## config.mk

```make
export PLATFORM = asap7
export DESIGN_NAME = modn_down_counter
export DESIGN_NICKNAME = d
export VERILOG_FILES = /design/src/rtl/modn_cnt_pkg.sv /design/src/rtl/modn_dec_cell.sv /design/src/rtl/modn_down_counter.sv
export SDC_FILE = /design/constraint.sdc
export NUM_CORES = 1
export LEC_CHECK = 0
export CORE_AREA = 0.5 0.5 4.6 4.8
export CORNER = BC
export CTS_CLUSTER_DIAMETER = 10
export DETAILED_ROUTE_END_ITERATION = 16
export DIE_AREA = 0 0 5.1 5.3
export DONT_BUFFER_PORTS = 1
export PLACE_DENSITY_LB_ADDON = 0.15
export RECOVER_POWER = 50
export SETUP_SLACK_MARGIN = 50.0
export SYNTH_ARGS = -nofsm -noshare
export SYNTH_HDL_FRONTEND = slang
export SYNTH_SLANG_ARGS = --single-unit
```

## constraint.sdc

```tcl
# times in ps, capacitances in fF
create_clock -name clk -period 370 [get_ports clk]
set_clock_uncertainty 5 [all_clocks]
set_input_delay 18.5 -clock clk [delete_from_list [all_inputs] [get_ports clk]]
set_output_delay 18.5 -clock clk [all_outputs]
set_load 1 [all_outputs]
```

## src/rtl/modn_cnt_pkg.sv

```systemverilog
// Shared definitions for the modulo-N counter family.
//   cnt_state_e : controller states (IDLE, RUN, DONE)
//   WRAP_CNT_W  : width of the optional saturating wrap counter
//   clamp_load  : limits a requested start value to modulus-1
package modn_cnt_pkg;

  typedef enum logic [1:0] {
    ST_IDLE,
    ST_RUN,
    ST_DONE
  } cnt_state_e;

  localparam int unsigned WRAP_CNT_W = 8;

  function automatic int unsigned clamp_load(input int unsigned val,
                                             input int unsigned modulus);
    return (val >= modulus) ? modulus - 1 : val;
  endfunction

endpackage

```

## src/rtl/modn_dec_cell.sv

```systemverilog
// Combinational next-value logic for one modulo-N down-count step.
// Ports:
//   q        in  current count
//   en       in  step request
//   mode     in  1 = one-shot (stop at 0), 0 = free-run (wrap to MODULUS-1)
//   q_next   out value after this step (q when en=0)
//   wrap_hit out borrow event: 0->MODULUS-1 (free-run) or 1->0 (one-shot)
//   term_hit out one-shot step attempted while already at 0
module modn_dec_cell #(
  parameter int unsigned WIDTH   = 3,
  parameter int unsigned MODULUS = 3
) (
  input  logic [WIDTH-1:0] q,
  input  logic             en,
  input  logic             mode,
  output logic [WIDTH-1:0] q_next,
  output logic             wrap_hit,
  output logic             term_hit
);

  localparam logic [WIDTH-1:0] TOP = WIDTH'(MODULUS - 1);

  always_comb begin
    q_next   = q;
    wrap_hit = 1'b0;
    term_hit = 1'b0;
    if (en) begin
      if (q != '0) begin
        q_next   = q - WIDTH'(1);
        wrap_hit = mode && (q == WIDTH'(1));
      end else if (mode) begin
        term_hit = 1'b1;
      end else begin
        // explicit wrap to the top of the range, never to 2**WIDTH-1
        q_next   = TOP;
        wrap_hit = 1'b1;
      end
    end
  end

endmodule

```

## src/rtl/modn_down_counter.sv

```systemverilog
// Synchronous modulo-N down counter with load, one-shot/free-run mode,
// abort and a registered borrow pulse for cascading or timeout use.
// Optional feature macro: MODN_DOWN_WRAP_CNT_EN adds an 8-bit saturating
// count of borrow pulses (wrap_cnt), cleared by reset and accepted load.
// Ports:
//   clk      in  rising-edge clock
//   reset    in  asynchronous active-low reset
//   load     in  start request, accepted when load_rdy=1
//   load_val in  start value, clamped to MODULUS-1
//   oneshot  in  mode captured with an accepted load
//   en       in  count enable in RUN
//   abort    in  return to IDLE from RUN/DONE, count preserved
//   load_rdy out high in IDLE and DONE
//   q        out registered count
//   borrow   out one-cycle registered wrap/terminal pulse
//   busy     out high in RUN
//   done     out high in DONE
//   wrap_cnt out (optional) saturating borrow count
module modn_down_counter
  import modn_cnt_pkg::*;
#(
  parameter int unsigned WIDTH   = 3,
  parameter int unsigned MODULUS = 3
) (
  input  logic                  clk,
  input  logic                  reset,
  input  logic                  load,
  input  logic [WIDTH-1:0]      load_val,
  input  logic                  oneshot,
  input  logic                  en,
  input  logic                  abort,
  output logic                  load_rdy,
  output logic [WIDTH-1:0]      q,
  output logic                  borrow,
  output logic                  busy,
  output logic                  done
`ifdef MODN_DOWN_WRAP_CNT_EN
  ,
  output logic [WRAP_CNT_W-1:0] wrap_cnt
`endif
);

  cnt_state_e       state, state_nxt;
  logic [WIDTH-1:0] q_nxt, cell_q;
  logic             mode, mode_nxt;
  logic             borrow_nxt;
  logic             wrap_hit, term_hit;

  modn_dec_cell #(
    .WIDTH  (WIDTH),
    .MODULUS(MODULUS)
  ) u_dec (
    .q       (q),
    .en      (en),
    .mode    (mode),
    .q_next  (cell_q),
    .wrap_hit(wrap_hit),
    .term_hit(term_hit)
  );

  always_ff @(posedge clk or negedge reset) begin
    if (!reset) begin
      state  <= ST_IDLE;
      q      <= '0;
      mode   <= 1'b0;
      borrow <= 1'b0;
    end else begin
      state  <= state_nxt;
      q      <= q_nxt;
      mode   <= mode_nxt;
      borrow <= borrow_nxt;
    end
  end

  always_comb begin
    state_nxt  = state;
    q_nxt      = q;
    mode_nxt   = mode;
    borrow_nxt = 1'b0;
    unique case (state)
      ST_IDLE, ST_DONE: begin
        // load outranks abort outside RUN
        if (load) begin
          q_nxt     = WIDTH'(clamp_load(32'(load_val), MODULUS));
          mode_nxt  = oneshot;
          state_nxt = ST_RUN;
        end else if (abort && (state == ST_DONE)) begin
          state_nxt = ST_IDLE;
        end
      end
      ST_RUN: begin
        if (abort) begin
          state_nxt = ST_IDLE;
        end else if (en) begin
          q_nxt      = cell_q;
          borrow_nxt = wrap_hit;
          if (term_hit) state_nxt = ST_DONE;
        end
      end
      default: state_nxt = ST_IDLE;
    endcase
  end

  assign load_rdy = (state == ST_IDLE) || (state == ST_DONE);
  assign busy     = (state == ST_RUN);
  assign done     = (state == ST_DONE);

`ifdef MODN_DOWN_WRAP_CNT_EN
  logic load_acc;
  assign load_acc = load_rdy & load;

  // advances on the same edge that raises borrow
  always_ff @(posedge clk or negedge reset) begin
    if (!reset)
      wrap_cnt <= '0;
    else if (load_acc)
      wrap_cnt <= '0;
    else if (borrow_nxt && (wrap_cnt != '1))
      wrap_cnt <= wrap_cnt + WRAP_CNT_W'(1);
  end
`endif

endmodule

```

==> results of run 1 <==
-- how the worst min path moves through the flow --
stage	endpoint	slack (ps)	depth (start not counted)
floorplan	borrow$_DFF_PN0_	-3	0
global placement	state[1]$_DFFE_PN0P_	-3	0
detailed placement	q[1]$_DFFE_PN0P_	-3	0
CTS	state[1]$_DFFE_PN0P_	0.6	2
global route	q[0]$_DFFE_PN0P_	0.7	2
finish	q[0]$_DFFE_PN0P_	1	2
-- flip-flops by register name, summed over array words and instances (netlist names) --
name / count
q: 3
state: 2
borrow: 1
mode: 1
-- critical path: cells and delay by family (launching register included) --
kind,cells,cell delay (ps)
buffers and inverters,1,12
DFF,1,59
AOI/OAI and AO/OA,2,37
and+or+nand+nor,1,31
-- cell usage after synthesis --
cell type / n / area share, %
AND2x2: 3 / 4.3
AND4x1: 1 / 1.7
AND4x2: 2 / 3.9
AO21x1: 1 / 1.4
AO221x1: 2 / 4.8
AO32x1: 3 / 5.8
AOI211x1: 1 / 2.9
AOI21x1: 2 / 3.9
DFFASRHQNx1: 7 / 44
INVx1: 6 / 4.3
INVx4: 2 / 2.9
NAND2x1: 2 / 2.9
NOR2x1: 2 / 2.9
OA21x2: 4 / 6.8
OR3x1: 1 / 1.4
TIEHIx1: 1 / 0.72
XNOR2x2: 1 / 2.7
XOR2x2: 1 / 2.7
-- routing by layer --
metal | GRT usage, % | part of all wire, % | up-vias
M6 | 0 | 0 | 0
M2 | 14.5 | 38 | 250
M7 | 0 | 0 | -
M5 | 2.83 | 4.2 | 0
M4 | 3.19 | 9.3 | 13
M1 | - | - | 178
M3 | 11.4 | 46 | 35
-- final cells by class --
cell class | count | area [um2] | share of cell area, %
repair buffers | 9 | 0.656 | 8.08
tie cells | 7 | 0.306 | 3.77
well taps | 30 | 0.875 | 10.8
flip-flops and latches | 7 | 2.65 | 32.7
clock buffers | 4 | 0.292 | 3.59
inverters | 8 | 0.437 | 5.39
multi-input cells | 26 | 2.90 | 35.7
-- metrics by stage --
step           util, %  setup WS, ps  hold slack [ps]
6_report          49.5           211             1.01
3_3_place_gp      43.7           214            -3.26
4_1_cts           49.1           211            0.575
3_5_place_dp      43.7           214            -3.22
2_1_floorplan        -           219            -3.40
5_1_grt           49.5           207            0.715
-- cells by family after synthesis --
| logic type | count (synthesis) | synth area share (%) |
|---|---|---|
| AO/OA/AOI/OAI | 13 | 25.6 |
| other | 1 | 0.725 |
| AND/OR/NAND/NOR | 11 | 17.1 |
| flip-flops | 7 | 44.0 |
| buffers and inverters | 8 | 7.25 |
| XOR/XNOR | 2 | 5.31 |
-- report_power, final --
| group | total, uW | internal (uW) | switching [uW] |
|---|---|---|---|
| logic | 48.5 | 27.8 | 20.7 |
| registers | 41.9 | 30.6 | 11.3 |
| clock network | 25.3 | 14.2 | 11.0 |
==> flow_metrics.tcl, run 1 <==
set metrics [dict create \
    die_area_um2 27.0 \
    status "finished clean" \
    slew-limit-headroom_pct 84.2 \
    num_antenna_cells 0 \
    syn2layout_area_growth_pct 34.5 \
    drtPass1Iterations 2 \
    die_y_um 5.30 \
    route.detailed.drc 0 \
    root_buffer "BUFx2" \
    post_drt_wl_per_cell_um 1.30 \
    grt_pass1_vias 466 \
    syn_avg_cell_area_um2 0.144 \
    seq_area_frac_synth_pct 44.0 \
    wl_um 118 \
    final_cell_mix "BUFx2 (13), DFFASRHQNx1 (7), TIEHIx1 (7)" \
    post_cts.repair.setup_buffers 0 \
    drt_iter0_drc 12 \
    r2r_cells 4 \
    fmax_mhz 6280 \
    grt_pass1_wl_um 201 \
    post-dp-hpwl_um 91.4 \
    cts_tree "done" \
    cp_slowest_cell "DFFASRHQNx1" \
    drv_slew 0 \
    finalSetupViolations 0 \
    synth_cell_types 18 \
    finalPower_uw 116 \
    max_stage_delay_ps 59 \
    crit_fanout 6 \
    placed_area_um2 7.17 \
    cts.path.max_buffers 2 \
    io_pins 16 \
    worst_pin_slew_ps 50.6 \
    nets 71 \
    dr_wl_m3_um 54 \
    holdCritStartpoint "load_val[0]" \
    drtAntennaViolNets 0 \
    worstSetupEndpointType "register" \
    htree_levels 1 \
    mostFrequentLayoutCell "BUFx2" \
    r2r-start "state[0]$_DFFE_PN0P_" \
    num_vias 476 \
    ys.warnings.count 1 \
    critPathLaunch "state[0]$_DFFE_PN0P_" \
    fp.dieW_um 5.10 \
    row_count 15 \
    grt_use_total_pct 6.39 \
    rrSetupSlack_ps 211 \
    period_share_pct 43.1 \
    grt_max_degree 8 \
    leakagePower_uw 0.00348 \
    clk_latency_ps 28 \
    finalNonFillerCells 91 \
    p_per_area_mw_per_mm2 14200 \
    grt_overflow 0 \
    finalInstanceArea_um2 8.12 \
    hold_class "primary input to register" \
    core_area_um2 16.4 \
    cts_buffers 3 \
    worst_setup_path_start_kind "register" \
    synth_seq_cells 7 \
    critPathRequiredTime_ps 379 \
    irDropWorstVdd_v 0.00254 \
    synth_cells 42 \
    drive_gt1_share_pct 42.6 \
    viasPerCell 5.23 \
    arrival_ps 168 \
    maxCapViolCount 0 \
    cp_cell_sequence "INVx4 -> AND4x2 -> AO221x1 -> OA21x2" \
    endpoint "q[0]$_DFFE_PN0P_" \
    hold_viol_final 0 \
    rsz0062_at_grt "no" \
    min_period_ps 159 \
    io_buffer_count 0 \
    cts.sinks 7 \
    fillers 90 \
    m4WireLength_um 11 \
    dp_cells 78 \
    synth_area_um2 6.04 \
    r2r-end "q[0]$_DFFE_PN0P_" \
    gp_congestion 0.492 \
    postCtsHoldBufs 8 \
    tns_ps 0 \
    cts_resized 0 \
    clk_pin_slew_worst_paths_ps 12 \
    crit_type "register to register" \
    start_util_pct 36.8 \
    wl_m2_um 45 \
]
(Power assumes the default switching activity.)
==> inputs of run 2 (changes only) <==
Clock period 370 ps to 140 ps, I/O delays scaled along.
==> run 2 against run 1 <==
Against the previous run: the run now ends with hold timing, setup timing unresolved; sequential power increased by 140%; first-iteration DRC count up 8.3%; sequential share of layout area fell by 5.3 points; non-clock buffer count increased by 16; global-route usage increased by 0.35 points; cell count rose by 18%; total power increased to 3.3 times the previous value; design area is 19% higher; worst hold slack got worse by 26 ps.
==> flow_metrics.tcl, run 2 (synthesized netlist as in run 1, its figures left out) <==
set metrics [dict create \
    slew-limit-headroom_pct 86.8 \
    holdCritStartpoint "load" \
    grt_overflow 0 \
    grt_pass1_vias 524 \
    critPathRequiredTime_ps 149 \
    crit_type "register to register" \
    cts.sinks 7 \
    arrival_ps 154 \
    tns_ps -11.7 \
    row_count 15 \
    clk_pin_slew_worst_paths_ps 12 \
    p_per_area_mw_per_mm2 39500 \
    route.detailed.drc 0 \
    rsz0062_at_grt "yes" \
    top_regs "q x3, state x2" \
    num_antenna_cells 0 \
    finalInstanceArea_um2 9.70 \
    final_cell_mix "BUFx2 (16), BUFx3 (11), DFFASRHQNx1 (7), TIEHIx1 (7), INVx1 (5)" \
    placed_area_um2 7.87 \
    nets 87 \
    post_drt_wl_per_cell_um 1.25 \
    regMostFlops "q" \
    cts_tree "done" \
    io_buffer_count 0 \
    root_buffer "BUFx2" \
    postCtsHoldBufs 12 \
    grt_use_total_pct 6.74 \
    largest_register_ffs 3 \
    hold_viol_final 4 \
    gp_congestion 0.501 \
    min_period_ps 145 \
    dp_slack_ps -2.51 \
    clk_latency_ps 27 \
    cts_buffers 3 \
    worst_setup_path_start_kind "register" \
    finalPower_uw 383 \
    critPathLaunch "state[0]$_DFFE_PN0P_" \
    drive_gt1_share_pct 55.8 \
    maxCapViolCount 0 \
    die_area_um2 27.0 \
    die_y_um 5.30 \
    r2r-start "state[0]$_DFFE_PN0P_" \
    grt_pass1_wl_um 214 \
    drv_slew 0 \
    io_pins 16 \
    regArea_um2 2.65 \
    fillers 93 \
    fin_hold_ws_ps -25.3 \
    worst_pin_slew_ps 42.2 \
    period_share_pct 104 \
    setup_slack_ps -5.01 \
    drt_iter0_drc 13 \
    grt_max_degree 8 \
    violations "hold timing, setup timing" \
    drtAntennaViolNets 0 \
    num_vias 558 \
    mostFrequentLayoutCell "BUFx2" \
    viasPerCell 5.21 \
    fp.dieW_um 5.10 \
    fmax_mhz 6900 \
    finalSetupViolations 4 \
    htree_levels 1 \
    status "complete, but fails checks" \
    syn2layout_area_growth_pct 60.6 \
    core_area_um2 16.4 \
    multiInputGateArea_um2 2.96 \
    worstSetupEndpointType "register" \
    post-dp-hpwl_um 95.4 \
    hold_class "primary input to register" \
    rrSetupSlack_ps -5 \
    leakagePower_uw 0.00491 \
    cts.path.max_buffers 2 \
    start_util_pct 36.8 \
    wl_um 134 \
    irDropWorstVdd_v 0.00866 \
    crit_fanout 4 \
    drtPass1Iterations 4 \
]
run 2: cell count changes in the layout (fill, tap and decap cells not counted):
cell / previous run / this run
BUFx3: 0 / 11
BUFx2: 13 / 16
BUFx6f: 0 / 2
AND2x2: 3 / 2
AND2x4: 0 / 1
INVx1: 6 / 5
INVx4: 2 / 3
run 2: path summary, 6_finish.rpt:
kind,to,cells after the start
min in group asynchronous,q[1]$_DFFE_PN0P_,4
max reg2reg,q[0]$_DFFE_PN0P_,4
max in group asynchronous,q[2]$_DFFE_PN0P_,4
min reg2reg,q[2]$_DFFE_PN0P_,2
min,state[0]$_DFFE_PN0P_,1
max,q[0]$_DFFE_PN0P_,4
run 2: critical path, cell delays in order, from the launching register on:
cell and delay (ps):
DFFASRHQNx1 51, INVx4 10, AND4x2 29, AO221x1 20, OA21x2 16
run 2: stage by stage:
stage,cells,utilization (%)
after floorplan,48,-
after global placement,86,48.0
after detailed placement,86,48.0
after CTS,104,57.1
after global routing,107,59.1
final,107,59.1
run 2: per-layer routing:
metal / global-route usage (%) / wire [um] / vias to the layer above
M1: - / - / 210
M2: 14.1 / 43 / 282
M3: 12.7 / 66 / 52
M4: 3.54 / 17 / 14
M5: 3.00 / 6 / 0
M6: 0 / 0 / 0
M7: 0 / 0 / -
run 2: final cells by class:
type | count | share of cell area, %
tie | 7 | 3.16
tap | 30 | 9.02
sequential | 7 | 27.4
multi-input combinational | 26 | 30.5
inverter | 8 | 4.96
clock buffer | 4 | 3.01
timing repair buffer | 25 | 22.0
run 2: timing repair:
action,CTS,global route
pin swaps,5,9
resized for setup,5,3
setup buffers,2,3
hold endpoints to repair,13,4
setup endpoints to repair,13,13
run 2: report_power, final:
part           leakage (uW)  switching, uW  internal, uW
combinational       0.00396           81.6           133
sequential         0.000774           21.7          80.8
clock              0.000174           28.4          37.6
total               0.00491            132           251
==> inputs of run 3 (changes only) <==
--- a/constraint.sdc
+++ b/constraint.sdc
@@ -5,2 +5,2 @@
 set_output_delay 7 -clock clk [all_outputs]
-set_load 1 [all_outputs]
+set_load 10 [all_outputs]
==> run 3 against run 2 <==
Against the previous run: the run ends with setup timing unresolved; cell count increased by 7.5%; critical path type unchanged; worst hold slack gained 26 ps; clock power increased by 0.6%.
==> flow_metrics.tcl, run 3 (synthesized netlist as in run 1, its figures left out) <==
set metrics [dict create \
    core_area_um2 16.4 \
    top_regs "q x3, state x2" \
    top_layer_used "M5" \
    cp_slowest_cell "DFFASRHQNx1" \
    regMostFlops "q" \
    period_share_pct 106 \
    io_pins 16 \
    cts_tree "done" \
    num_antenna_cells 0 \
    pwr-share-clk_pct 13.8 \
    grt_pass1_vias 588 \
    crit_type "register to register" \
    path_buf_inv 1 \
    irDropWorstVdd_v 0.0103 \
    drtAntennaViolNets 0 \
    fillers 95 \
    htree_levels 1 \
    dp_slack_ps -12.0 \
    crit_family "flip-flops" \
    r2r_cells 4 \
    gp_congestion 0.501 \
    cts_buffers 3 \
    row_count 15 \
    wl_um 142 \
    grt_max_degree 8 \
    r2r-end "q[0]$_DFFE_PN0P_" \
    post-dp-hpwl_um 108 \
    maxCapViolCount 0 \
    min_period_ps 148 \
    m4WireLength_um 8 \
    finalPower_uw 481 \
    viasPerCell 4.92 \
    drv_slew 0 \
    drt_iter0_drc 4 \
    slew-limit-headroom_pct 86.0 \
    die_area_um2 27.0 \
    p_comb_share_pct 64.3 \
    p_int_uw 288 \
    drtPass1Iterations 2 \
    worst_setup_path_start_kind "register" \
    io_buffer_count 0 \
    holdCritStartpoint "load_val[0]" \
    mostFrequentLayoutCell "BUFx2" \
    critPathRequiredTime_ps 150 \
    violations "setup timing" \
    fmax_mhz 6740 \
    cts.sinks 7 \
    final_cell_mix "BUFx2 (20), BUFx3 (10), DFFASRHQNx1 (7), TIEHIx1 (7), BUFx6f (5)" \
    grt_pass1_wl_um 226 \
    max_stage_delay_ps 53 \
    leakagePower_uw 0.00637 \
    largest_register_ffs 3 \
    start_util_pct 36.8 \
    finalSetupViolations 6 \
    post_drt_wl_per_cell_um 1.23 \
    clk_latency_ps 28 \
    cp_cell_sequence "INVx4 -> AND4x2 -> AO221x1 -> OA21x2" \
    hold_viol_final 0 \
    worstSetupEndpointType "register" \
    syn2layout_area_growth_pct 82.4 \
    route.detailed.drc 0 \
    nets 95 \
    status "complete, but fails checks" \
    dr_wl_m3_um 82 \
    hold_depth 3 \
    r2r-start "state[0]$_DFFE_PN0P_" \
    drive_gt1_share_pct 63.5 \
    crit_fanout 4 \
    num_vias 566 \
    hold_class "primary input to register" \
    die_y_um 5.30 \
    setup_slack_ps -8.47 \
    wl_m2_um 46 \
    arrival_ps 158 \
    switching_share_pct 40.2 \
    worst_pin_slew_ps 44.9 \
    rrSetupSlack_ps -8 \
    rsz0062_at_grt "yes" \
    fp.dieW_um 5.10 \
    p_per_area_mw_per_mm2 43700 \
    clk_pin_slew_worst_paths_ps 12 \
    critPathLaunch "state[0]$_DFFE_PN0P_" \
    p_switching_uw 194 \
    cts.path.max_buffers 2 \
    grt_use_total_pct 7.30 \
    min_to "q[0]$_DFFE_PN0P_" \
    root_buffer "BUFx2" \
    grt_overflow 0 \
    seqPwrFrac_pct 21.9 \
]
## run 3: cell types whose count changed in the layout (fill, tap and decap cells not counted), sizes merged
cell,change
BUF,+8
## run 3: power groups by stage
| stage | Combinational, uW | Clock, uW | Sequential (uW) |
|---|---|---|---|
| finish | 310 | 66.4 | 105 |
| global route | 316 | 70.5 | 106 |
| CTS | 297 | 66.7 | 105 |
| detailed placement | 241 | 0 | 105 |
| global placement | 239 | 0 | 105 |
| floorplan | 156 | 0 | 119 |
## run 3: cell type report
class	instances	area, um2	area share [%]
inverter	8	0.510	4.64
tap	30	0.875	7.95
clock buffer	4	0.292	2.65
multi-input combinational	26	3.08	27.9
tie	7	0.306	2.78
sequential	7	2.65	24.1
timing repair buffer	33	3.30	29.9
## run 3: worst max path at each step
stage                        to  depth (start not counted)
2_1_floorplan  q[0]$_DFFE_PN0P_                          4
3_3_place_gp   q[0]$_DFFE_PN0P_                          4
3_5_place_dp   q[0]$_DFFE_PN0P_                          4
4_1_cts        q[0]$_DFFE_PN0P_                          4
5_1_grt        q[0]$_DFFE_PN0P_                          4
6_report       q[0]$_DFFE_PN0P_                          4
## run 3: through the flow
stage               util (%)  hold WS, ps  cells  area [um2]  TNS (ps)
global placement        52.2        -14.8     92        8.56     -32.8
finish                  67.1         1.05    115        11.0     -28.8
detailed placement      52.2        -14.8     92        8.56     -37.6
global route            67.1        0.212    115        11.0     -48.3
floorplan                  -        -14.9     48        6.46      -221
CTS                     65.7         1.52    113        10.8     -29.3
## run 3: routing by layer
metal,track usage [%],up-vias
M3,16.8,35
M2,12.9,291
M6,0,0
M7,0,-
M1,-,226
M5,1.50,0
M4,3.89,14
## run 3: timing repair
| action | CTS | global route |
|---|---|---|
| setup buffers | 1 | 2 |
| hold buffers | 16 | 0 |
| pin swaps | 4 | 1 |
| setup endpoints to repair | 14 | 14 |
| gates resized for setup | 18 | 1 |
| endpoints found under the hold margin | 13 | 0 |
## run 3: worst reg2reg max path: stages, from the launching register on
cell         delay [ps]
DFFASRHQNx1          53
INVx4                12
AND4x2               30
AO221x1              20
OA21x2               16
